[src/rtl/prog_loader.sv]
// prog_loader: fills the 16 x 32-bit program memory from a checksummed byte
// stream and holds the processor core in reset until the image is verified.
// Stream: header N, then N big-endian words, then the XOR of all payload bytes.
module prog_loader #(
    parameter int INST_W = 32,
    parameter int DEPTH  = 16,
    parameter int ADDR_W = 4
) (
    input  logic              clk,
    input  logic              sys_rst_n,
    input  logic [7:0]        rx_data,
    input  logic              rx_valid,
    output logic              rx_ready,
    input  logic              reload,
    output logic              im_we,
    output logic [ADDR_W-1:0] im_addr,
    output logic [INST_W-1:0] im_wdata,
    output logic              cpu_rst,
    output logic              load_done,
    output logic              load_err,
    output logic [ADDR_W:0]   words_loaded
);

    localparam int             BPW     = INST_W / 8;
    localparam int             BCNT_W  = (BPW > 1) ? $clog2(BPW) : 1;
    localparam logic [8:0]     DEPTH_B = 9'(DEPTH);

    typedef enum logic [2:0] {
        S_IDLE,
        S_RECV,
        S_WRITE,
        S_CHECK,
        S_DONE,
        S_ERR
    } state_t;

    state_t              r_state;
    state_t              w_state_nxt;
    logic                r_rdy;
    logic [ADDR_W:0]     r_n;
    logic [ADDR_W:0]     r_widx;
    logic [INST_W-1:0]   r_word;
    logic [7:0]          r_csum;
    logic [BCNT_W-1:0]   r_bcnt;

    logic                w_acc;
    logic                w_last_byte;
    logic                w_hdr_ok;
    logic [ADDR_W:0]     w_widx_inc;

    // A byte is consumed only when the handshake completes and no reload is pending
    assign w_acc       = rx_valid & r_rdy & ~reload;
    assign w_last_byte = (r_bcnt == BCNT_W'(BPW - 1));
    assign w_hdr_ok    = (rx_data != 8'd0) && ({1'b0, rx_data} <= DEPTH_B);
    assign w_widx_inc  = r_widx + 1'b1;

    // Next-state decode; reload overrides every state
    always_comb begin
        w_state_nxt = r_state;
        if (reload) begin
            w_state_nxt = S_IDLE;
        end else begin
            case (r_state)
                S_IDLE:  if (w_acc) w_state_nxt = w_hdr_ok ? S_RECV : S_ERR;
                S_RECV:  if (w_acc && w_last_byte) w_state_nxt = S_WRITE;
                S_WRITE: w_state_nxt = (w_widx_inc == r_n) ? S_CHECK : S_RECV;
                S_CHECK: if (w_acc) w_state_nxt = (rx_data == r_csum) ? S_DONE : S_ERR;
                S_DONE:  w_state_nxt = S_DONE;
                S_ERR:   w_state_nxt = S_ERR;
                default: w_state_nxt = S_IDLE;
            endcase
        end
    end

    // State register; rx_ready is registered from the next state so it stays low in reset
    always_ff @(posedge clk or negedge sys_rst_n) begin
        if (!sys_rst_n) begin
            r_state <= S_IDLE;
            r_rdy   <= 1'b0;
        end else begin
            r_state <= w_state_nxt;
            r_rdy   <= (w_state_nxt == S_IDLE) || (w_state_nxt == S_RECV) ||
                       (w_state_nxt == S_CHECK);
        end
    end

    // Word assembly, running checksum, byte counter and word index
    always_ff @(posedge clk or negedge sys_rst_n) begin
        if (!sys_rst_n) begin
            r_n    <= '0;
            r_widx <= '0;
            r_word <= '0;
            r_csum <= '0;
            r_bcnt <= '0;
        end else if (reload) begin
            r_widx <= '0;
            r_csum <= '0;
            r_bcnt <= '0;
        end else begin
            case (r_state)
                S_IDLE: begin
                    if (w_acc && w_hdr_ok) r_n <= rx_data[ADDR_W:0];
                end
                S_RECV: begin
                    if (w_acc) begin
                        r_word <= (r_word << 8) | INST_W'(rx_data);
                        r_csum <= r_csum ^ rx_data;
                        r_bcnt <= w_last_byte ? '0 : r_bcnt + 1'b1;
                    end
                end
                S_WRITE: r_widx <= w_widx_inc;
                default: ;
            endcase
        end
    end

    // Outputs decoded from registered state only
    assign rx_ready     = r_rdy;
    assign im_we        = (r_state == S_WRITE);
    assign im_addr      = r_widx[ADDR_W-1:0];
    assign im_wdata     = r_word;
    assign cpu_rst      = (r_state != S_DONE);
    assign load_done    = (r_state == S_DONE);
    assign load_err     = (r_state == S_ERR);
    assign words_loaded = r_widx;

endmodule
[config.mk]
export PLATFORM = asap7
export DESIGN_NAME = prog_loader
export DESIGN_NICKNAME = d
export VERILOG_FILES = /design/src/rtl/prog_loader.sv
export SDC_FILE = /design/constraint.sdc
export NUM_CORES = 1
export LEC_CHECK = 0
export BUFFER_PORTS_ARGS = -buffer_cell BUFx2_ASAP7_75t_R
export CORE_ASPECT_RATIO = 1.4
export CORE_MARGIN = 2
export CORE_UTILIZATION = 45
export CORNER = WC
export CTS_CLUSTER_SIZE = 10
export DETAILED_ROUTE_END_ITERATION = 10
export GPL_ROUTABILITY_DRIVEN = 0
export PLACE_DENSITY = 0.66
export SLEW_MARGIN = 10
export SYNTH_ARGS = -nofsm -noshare
export SYNTH_HDL_FRONTEND = slang
export SYNTH_SLANG_ARGS = --single-unit
[constraint.sdc]
# times in ps, capacitances in fF
create_clock -name clk -period 980 [get_ports clk]
set_input_delay 245 -clock clk [delete_from_list [all_inputs] [get_ports clk]]
set_output_delay 245 -clock clk [all_outputs]
set_load 1 [all_outputs]
==> impl_metrics.csv, run 1 <==
group,metric,value,unit
final_layout,seq_area,21.2,um^2
drt,wl_m4,67,um
timing,relSlewSlack,0.335,
clock_network,clockBufferDepth,2,
grt,grt_overflow,0,
final_layout,fill_cells,547,
worst_setup_path,critPathLaunch,"reload",
yosys,ys_seq_elements,56,
clock_network,path_clk_slew,43,ps
drt,wl_m2,305,um
drt,drc,0,
drt,dr.pass1.iters,3,
worst_setup_path,path_max_fanout,28,
place,hpwlAfterDp,625,um
floorplanning,fp.dieArea,190,um^2
final_layout,finalNetCount,412,
clock_network,insertion_delay,85,ps
worst_setup_path,start_kind,"input port",
yosys,syn_inst,294,
timing,skew,5.73,ps
drt,detail_route.wl_per_cell,1.64,um
final_layout,drive_above_1_share,0.342,
final_layout,antenna_cells,0,
worst_hold_path,min-delay-start,"im_wdata[7]",
yosys,postSynthAreaPerCell,0.146,um^2
clock_network,cts_num_sinks,56,
timing,worstMarginPinSlew,213,ps
worst_setup_path,worstPathArrival,701,ps
yosys,yosys_warnings,1,
grt,grt_usage,0.0518,
drt,via_per_inst,5.76,
floorplanning,ios,58,
drt,wl_m3,394,um
drt,drt_iter0_markers,77,
place,port_buffers,57,
timing,fmax,1.56,GHz
grt,grt_pass1_vias,2578,
clock_network,cts_setup_buffers,0,
floorplanning,coreArea,92.5,um^2
worst_hold_path,holdCritPathClass,"reg2reg",
timing,hold_violations,0,
worst_setup_path,cp-end-kind,"flop",
drt,postRouteAntennaNets,0,
clock_network,cts_buffers,5,
clock_network,post_cts_resized,0,
grt,grt_first_pass_wirelength,1300,um
drt,vias,2792,
timing,tns,0,ps
status,status,"finished, final reports clean",
power_and_ir_drop,peakVddDrop,0.00124,V
clock_network,cts_tree,"built",
final_layout,multiInputGateArea,17.6,um^2
final_layout,layout_common_cells,"59 x BUFx2, 56 x DFFASRHQNx1, 56 x TIEHIx1",
power_and_ir_drop,power,0.000187,W
timing,fin_crit,642,ps
clock_network,clock_tree.root_cell,"BUFx4",
final_layout,area_growth,20.1,%
clock_network,htree_levels,2,
yosys,syn_area,42.9,um^2
power_and_ir_drop,power_density,3630,nW/um^2
worst_setup_path,r2r-start,"r_state[1]",
job,maxCapViolations,0,
clock_network,hold_buffers,0,
drt,routed_wl,794,um
final_layout,final_common_cell,"BUFx2",
floorplanning,num_rows,42,
power_and_ir_drop,p_leak,487,nW
yosys,yosysSeqAreaShare,0.495,
timing,drv_slew,0,
timing,rsz0062_at_grt,"no",
grt,grt_max_degree,33,
floorplanning,die_h,15.5,um
floorplanning,die_w,12.2,um
floorplanning,initial_utilization,0.464,
timing,min_period_over_period,0.656,
worst_setup_path,crit_type,"in2reg",
yosys,synthDistinctLibCells,30,
worst_setup_path,crit_required,1038,ps
timing,setup_viol,0,
-- cell usage after synthesis, drive strengths merged --
| cell | count | area share |
|---|---|---|
| AOI211 | 1 | 0.0041 |
| OAI22 | 1 | 0.0034 |
| AND4 | 2 | 0.0051 |
| AND2 | 5 | 0.010 |
| XNOR2 | 10 | 0.038 |
| AO21 | 5 | 0.010 |
| AOI21 | 7 | 0.019 |
| OR4 | 4 | 0.0095 |
| OR3 | 9 | 0.018 |
| AND5 | 1 | 0.0027 |
| TIEHI | 1 | 0.0010 |
| OA211 | 7 | 0.019 |
| OR5 | 1 | 0.0027 |
| XOR2 | 11 | 0.041 |
| OR2 | 2 | 0.0041 |
| NOR2 | 7 | 0.014 |
| OA33 | 1 | 0.0034 |
| DFFASRHQN | 56 | 0.50 |
| OAI21 | 9 | 0.024 |
| BUF | 16 | 0.036 |
| INV | 54 | 0.056 |
| NAND2 | 42 | 0.086 |
| AND3 | 11 | 0.022 |
| OA21 | 31 | 0.074 |
-- sequential cells by signal (all words and copies together) (netlist names) --
name and cells:
im_wdata 32, words_loaded 5, r_n 5, rx_ready 1, r_bcnt 2, r_csum 8
r_state 3
-- logic make-up (layout without fill, tap and decap cells) --
kind of cell,count (synthesis),after routing,synth area share
AO/OA/AOI/OAI,62,62,0.157
XOR/XNOR,21,21,0.0789
AND/OR/NAND/NOR,84,84,0.175
flip-flops,56,56,0.495
buffers and inverters,70,122,0.0922
other,1,56,0.00102
-- worst paths after layout --
kind,to,slack (ps),cells after the start
min in group asynchronous,im_wdata[26],161,1
hold reg to reg,im_wdata[7],91,1
max in group asynchronous,im_wdata[31],638,2
setup / recovery,r_csum[0],338,7
hold / removal,im_wdata[7],91,1
setup reg to reg,r_csum[0],453,5
-- critical path, cell delays in order --
cell    delay (ps)
BUFx2           37
INVx1           61
AND4x2          82
AND2x2         115
BUFx6f          80
AND3x1          44
AO21x1          24
-- layer usage --
metal,part of all wire,up-vias,global-route usage
M4,0.084,30,0.0236
M7,0,-,0
M5,0.034,0,0.0139
M3,0.50,123,0.104
M1,-,1076,-
M2,0.38,1563,0.111
M6,0,0,0
-- final cells by class --
class / instances / share of cell area
Timing Repair Buffer: 60 / 0.0867
Inverter: 54 / 0.0465
Clock inverter: 1 / 0.00170
Tie cell: 56 / 0.0476
Tap cell: 84 / 0.0476
Clock buffer: 7 / 0.0147
Multi-Input combinational cell: 167 / 0.343
Sequential cell: 56 / 0.412
-- through the flow --
stage | utilization | hold slack [ps] | instance area [um^2] | instances | setup WS, ps
2_1_floorplan | - | 87.8 | 45.3 | 349 | 468
3_3_place_gp | 0.547 | 91.2 | 50.6 | 477 | 254
3_5_place_dp | 0.547 | 92.5 | 50.6 | 477 | 250
4_1_cts | 0.557 | 91.3 | 51.5 | 485 | 344
5_1_grt | 0.557 | 95.8 | 51.5 | 485 | 326
6_report | 0.557 | 90.5 | 51.5 | 485 | 338
-- power by group --
group	internal, W	switching (W)
clock network	0.0000111	0.0000163
registers	0.0000756	0.0000145
logic	0.0000394	0.0000295
total	0.000126	0.0000603
Power figures use the tool's default switching activity.
==> run 2, diff against run 1 <==
clock period = 611 ps   (was 980 ps; I/O delays follow)
==> run 2 against run 1 <==
Effect of this change:
- cell count is 0.21% higher
- final area is 0.20% higher
- flip-flop and latch count stayed put
- sequential power is 61% higher
- highest routed layer unchanged
- core utilization is 0.11 points higher
- combinational power is 60% higher
- die area stayed put
- critical path type is now reg2out
- worst hold slack worse by 5.8 ps
- first-iteration DRC count is 29% higher
==> impl_metrics.csv, run 2 (synthesized netlist as in run 1, its figures left out) <==
group,metric,value,unit
floorplanning,fp.dieArea,190,um^2
final_layout,final_common_cell,"BUFx2",
worst_setup_path,path_max_fanout,6,
place,hpwlAfterDp,608,um
floorplanning,initial_utilization,0.464,
worst_setup_path,path_cells,"NAND2x1, OR2x2, INVx1, BUFx2",
worst_setup_path,r2r_slack,148,ps
worst_setup_path,worstPathArrival,368,ps
grt,grt_pass1_vias,2481,
clock_network,clockBufferDepth,2,
final_layout,finalNetCount,413,
drt,routed_wl,781,um
final_layout,drive_above_1_share,0.343,
timing,hold_violations,0,
timing,worstMarginPinSlew,258,ps
timing,setup_viol,0,
worst_setup_path,critPathBufInv,2,
timing,drv_slew,0,
clock_network,path_clk_slew,44,ps
status,status,"finished, final reports clean",
final_layout,largest_reg_flops,32,
power_and_ir_drop,p_leak,492,nW
final_layout,antenna_cells,0,
power_and_ir_drop,power_density,5800,nW/um^2
clock_network,cts_tree,"built",
worst_setup_path,crit_required,458,ps
floorplanning,die_w,12.2,um
drt,drt_iter0_markers,99,
clock_network,cts_num_sinks,56,
final_layout,fin_util,0.558,
grt,grt_overflow,0,
grt,grt_first_pass_wirelength,1250,um
drt,postRouteAntennaNets,0,
drt,via_per_inst,5.70,
drt,wl_m4,63,um
timing,fin_crit,521,ps
clock_network,post_cts_resized,0,
final_layout,layout_common_cells,"58 x BUFx2, 56 x DFFASRHQNx1, 56 x TIEHIx1",
final_layout,fill_cells,543,
clock_network,clock_tree.root_cell,"BUFx4",
grt,grt_usage,0.0495,
worst_setup_path,crit_type,"reg2out",
final_layout,area_growth,20.3,%
clock_network,htree_levels,2,
timing,min_period_over_period,0.853,
grt,grt_max_degree,57,
timing,fmax,1.92,GHz
drt,wl_m3,386,um
timing,skew,6.13,ps
worst_setup_path,max_stage_delay,130,ps
worst_setup_path,cp-end-kind,"output pin",
floorplanning,ios,58,
clock_network,hold_buffers,0,
worst_setup_path,start_kind,"flop",
timing,rsz0062_at_grt,"no",
drt,vias,2768,
place,port_buffers,57,
timing,relSlewSlack,0.192,
drt,detail_route.wl_per_cell,1.61,um
worst_setup_path,critPathTopFamily,"flip-flops",
floorplanning,coreArea,92.5,um^2
drt,drc,0,
clock_network,insertion_delay,86,ps
worst_setup_path,slowest_stage,"DFFASRHQNx1",
power_and_ir_drop,peakVddDrop,0.00181,V
drt,wl_m2,303,um
timing,tns,0,ps
clock_network,cts_setup_buffers,0,
worst_hold_path,holdCritPathClass,"in2reg",
job,maxCapViolations,0,
floorplanning,die_h,15.5,um
drt,dr.pass1.iters,4,
clock_network,cts_buffers,5,
floorplanning,num_rows,42,
run 2: power by group:
group	switching [W]	total [W]	leakage (nW)	internal, W
Clock	0.0000262	0.0000441	13.9	0.0000179
Sequential	0.0000232	0.000145	130	0.000121
Combinational	0.0000472	0.000111	347	0.0000632
run 2: stage by stage:
step	worst slack [ps]	hold WS, ps	area (um^2)	power, W	cells
6_report	89.9	84.7	51.6	0.000299	486
5_1_grt	73.5	82.0	51.6	0.000314	486
4_1_cts	85.8	83.2	51.6	0.000304	486
2_1_floorplan	191	87.8	45.3	0.000218	349
3_3_place_gp	88.2	90.8	50.7	0.000259	478
3_5_place_dp	83.0	91.8	50.7	0.000261	478
run 2: worst paths after layout:
check | start | end | cells after the start
worst max register to register | r_state[1] | im_wdata[19] | 4
max in group asynchronous | sys_rst_n | r_csum[5] | 1
worst min register to register | im_wdata[1] | im_wdata[1] | 1
min in group asynchronous | sys_rst_n | im_wdata[26] | 1
worst max-delay path | r_state[2] | im_we | 4
worst min-delay path | reload | r_state[1] | 2
run 2: routing by layer:
metal / vias up / global-route usage / share of wire
M1: 1078 / - / -
M2: 1545 / 0.108 / 0.39
M3: 114 / 0.0985 / 0.49
M4: 31 / 0.0196 / 0.081
M5: 0 / 0.0158 / 0.036
M6: 0 / 0 / 0
M7: - / 0 / 0
run 2: area by class of cell:
type,count,area [um^2],area share
Sequential cell,56,21.2,0.412
Multi-Input combinational cell,167,17.6,0.342
Timing Repair Buffer,61,4.56,0.0885
Tap cell,84,2.45,0.0475
Tie cell,56,2.45,0.0475
Inverter,54,2.39,0.0464
Clock buffer,7,0.758,0.0147
Clock inverter,1,0.0875,0.00170
run 2: worst register-to-register path, stage by stage, from the launching register on:
cell and delay [ps]:
DFFASRHQNx1 138, AND4x2 88, AND2x2 72, BUFx3 85, OA21x2 54
==> run 3, diff against run 2 <==
ABC_AREA = 1   (was default)
CORE_UTILIZATION = 36   (was 45)
PLACE_DENSITY = 0.55   (was 0.66)
==> run 3 against run 2 <==
Effect of this change:
- via count grew 0.43%
- global-route usage shrank 0.51 points
- clock power grew 1%
- critical path depth shrank 1
- worst hold slack lost 1.8 ps
- flip-flop and latch count is the same
- total power shrank 33%
- register-to-register slack gained 20 ps
- largest cell class unchanged
- highest routed layer unchanged
==> impl_metrics.csv, run 3 <==
group,metric,value,unit
clock_network,htree_levels,2,
floorplanning,num_rows,48,
grt,grt_usage,0.0445,
floorplanning,die_w,13.4,um
worst_setup_path,r2r-start,"r_state[0]",
drt,vias,2780,
final_layout,drive_above_1_share,0.232,
worst_setup_path,r2r-end,"im_wdata[1]",
clock_network,post_cts_resized,0,
clock_network,cts_tree,"built",
status,status,"finished, final reports clean",
worst_setup_path,crit_required,458,ps
job,maxCapViolations,0,
final_layout,layout_common_cells,"66 x INVx1, 57 x BUFx2, 56 x DFFASRHQNx1, 56 x TIEHIx1, 42 x NOR2x1",
timing,fmax,1.98,GHz
timing,skew,6.05,ps
grt,grt_first_pass_wirelength,1320,um
yosys,synth_flop_cell,"DFFASRHQNx1",
clock_network,clock_tree.root_cell,"BUFx4",
worst_setup_path,cp-end-kind,"output pin",
timing,setup_viol,0,
clock_network,cts_setup_buffers,0,
power_and_ir_drop,power_density,3830,nW/um^2
worst_setup_path,slowest_stage,"DFFASRHQNx1",
drt,postRouteAntennaNets,0,
final_layout,largest_reg_flops,32,
timing,fin_crit,506,ps
grt,grt_pass1_vias,2608,
drt,routed_wl,821,um
timing,worstMarginPinSlew,230,ps
worst_setup_path,max_stage_delay,126,ps
drt,via_per_inst,5.41,
yosys,yosys.area_share.simple,0.190,
worst_setup_path,critPathBufInv,1,
timing,tns,0,ps
clock_network,path_clk_slew,49,ps
yosys,synth_top_area_frac,0.476,
timing,hold_violations,0,
drt,wl_m4,60,um
place,placed_area,51.7,um^2
worst_setup_path,worstPathArrival,353,ps
yosys,synth.area.top_cells,"DFFASRHQNx1 48%, NOR2x1 8.2%, AO21x1 7.1%, INVx1 6.5%, OAI21x1 3.1%",
worst_setup_path,path_max_fanout,6,
timing,rsz0062_at_grt,"no",
final_layout,seq_area,21.2,um^2
floorplanning,initial_utilization,0.368,
grt,grt_max_degree,65,
yosys,syn_inst,322,
worst_setup_path,start_kind,"flop",
worst_hold_path,min-delay-start,"reload",
clock_network,cts_buffers,5,
drt,detail_route.wl_per_cell,1.60,um
final_layout,area_growth,18.3,%
final_layout,multiInputGateArea,17.4,um^2
worst_hold_path,hold_path_depth,2,
drt,drc,0,
yosys,synth_comb_area_leader,"simple AND/OR/NAND/NOR gates",
floorplanning,die_h,17.2,um
floorplanning,fp.dieArea,230,um^2
drt,dr.pass1.iters,3,
drt,drt_iter0_markers,64,
timing,drv_slew,0,
final_layout,finalNetCount,429,
timing,relSlewSlack,0.281,
yosys,async_reset_ff_frac,1.00,
yosys,synthXorXnorAreaFrac,0.0360,
grt,grt_overflow,0,
clock_network,cts_num_sinks,56,
final_layout,final_area,52.7,um^2
clock_network,insertion_delay,88,ps
yosys,synthDistinctLibCells,32,
final_layout,antenna_cells,0,
worst_setup_path,reg2reg_depth,6,
worst_hold_path,holdPathEnd,"r_state[1]",
yosys,netlist_top_cells_count,"66 x INVx1, 56 x DFFASRHQNx1, 42 x NOR2x1, 36 x AO21x1, 16 x BUFx2",
place,hpwlAfterDp,655,um
drt,wl_m2,292,um
worst_setup_path,critPathTopFamily,"flip-flops",
final_layout,final_common_cell,"INVx1",
yosys,syn_area,44.6,um^2
yosys,yosys_warnings,1,
yosys,synth_most_common_cell,"INVx1",
worst_hold_path,holdCritPathClass,"in2reg",
final_layout,fill_cells,634,
yosys,synth_top_area_cell,"DFFASRHQNx1",
drt,wl_m3,429,um
power_and_ir_drop,p_leak,501,nW
place,port_buffers,57,
yosys,ys_seq_elements,56,
yosys,yosysSeqAreaShare,0.476,
floorplanning,coreArea,121,um^2
worst_setup_path,path_cells,"NAND2x1, NOR2x1, BUFx2",
floorplanning,ios,58,
clock_network,hold_buffers,0,
worst_setup_path,r2r_slack,168,ps
power_and_ir_drop,peakVddDrop,0.00123,V
worst_setup_path,crit_type,"reg2out",
timing,min_period_over_period,0.828,
yosys,synth_fa_ha_area_frac,0,
clock_network,clockBufferDepth,2,
yosys,synth_compound_area_frac,0.164,
yosys,postSynthAreaPerCell,0.138,um^2
[run 3: changes by cell type after synthesis, sizes merged, moves of 3 or more]
cell,delta
OA21,-28
NOR2,+36
NAND3,+8
NAND2,-27
AO21,+31
OA211,-7
BUF,+10
AO32,+11
OR3,-7
AND3,-3
INV,+19
OAI21,+3
XOR2,-9
[run 3: stage by stage]
stage	std cells	hold slack (ps)	setup slack, ps	total power, W	utilization
finish	514	82.9	105	0.000202	0.435
global route	514	80.6	90.2	0.000212	0.435
CTS	514	80.4	102	0.000205	0.435
detailed placement	506	85.8	117	0.000161	0.427
global placement	506	85.5	122	0.000160	0.427
floorplan	377	82.6	213	0.000138	-
[run 3: worst max-delay path by stage]
stage	start	to	slack, ps	cells after the start
floorplan	rx_data[3]	r_n[1]	213	6
global placement	reload	im_wdata[1]	122	7
detailed placement	reload	im_wdata[1]	117	7
CTS	r_state[0]	im_we	102	3
global route	r_state[0]	im_we	90	3
finish	r_state[0]	im_we	105	3
[run 3: per-layer routing]
metal  global-route usage  part of all wire
M2                 0.0869              0.36
M3                 0.0953              0.52
M4                 0.0167             0.073
M5                 0.0162             0.046
M6                      0                 0
M7                      0                 0
[run 3: cell type report]
cell class                 count  area share
tap                           96      0.0531
timing repair buffer          59      0.0833
inverter                      73      0.0645
multi-input combinational    166       0.330
clock inverter                 3      0.0102
tie                           56      0.0465
sequential                    56       0.403
clock buffer                   5     0.00968
[run 3: cell families after synthesis]
group	after synthesis
DFF	56
xor gates and xnor gates	10
and+or+nand+nor	84
AOI/OAI and AO/OA	72
other	1
buffers and inverters	99
[run 3: power breakdown]
group          switching (W)  internal [W]
logic              0.0000323     0.0000291
clock network      0.0000300     0.0000146
registers          0.0000118     0.0000837
[run 3: worst reg2reg max path: stages (launching register included)]
cell and delay, ps:
DFFASRHQNx1 126, INVx2 25, AND3x1 87, NAND2x2 36, BUFx6f 74, NOR2x1 39, AO21x1 31
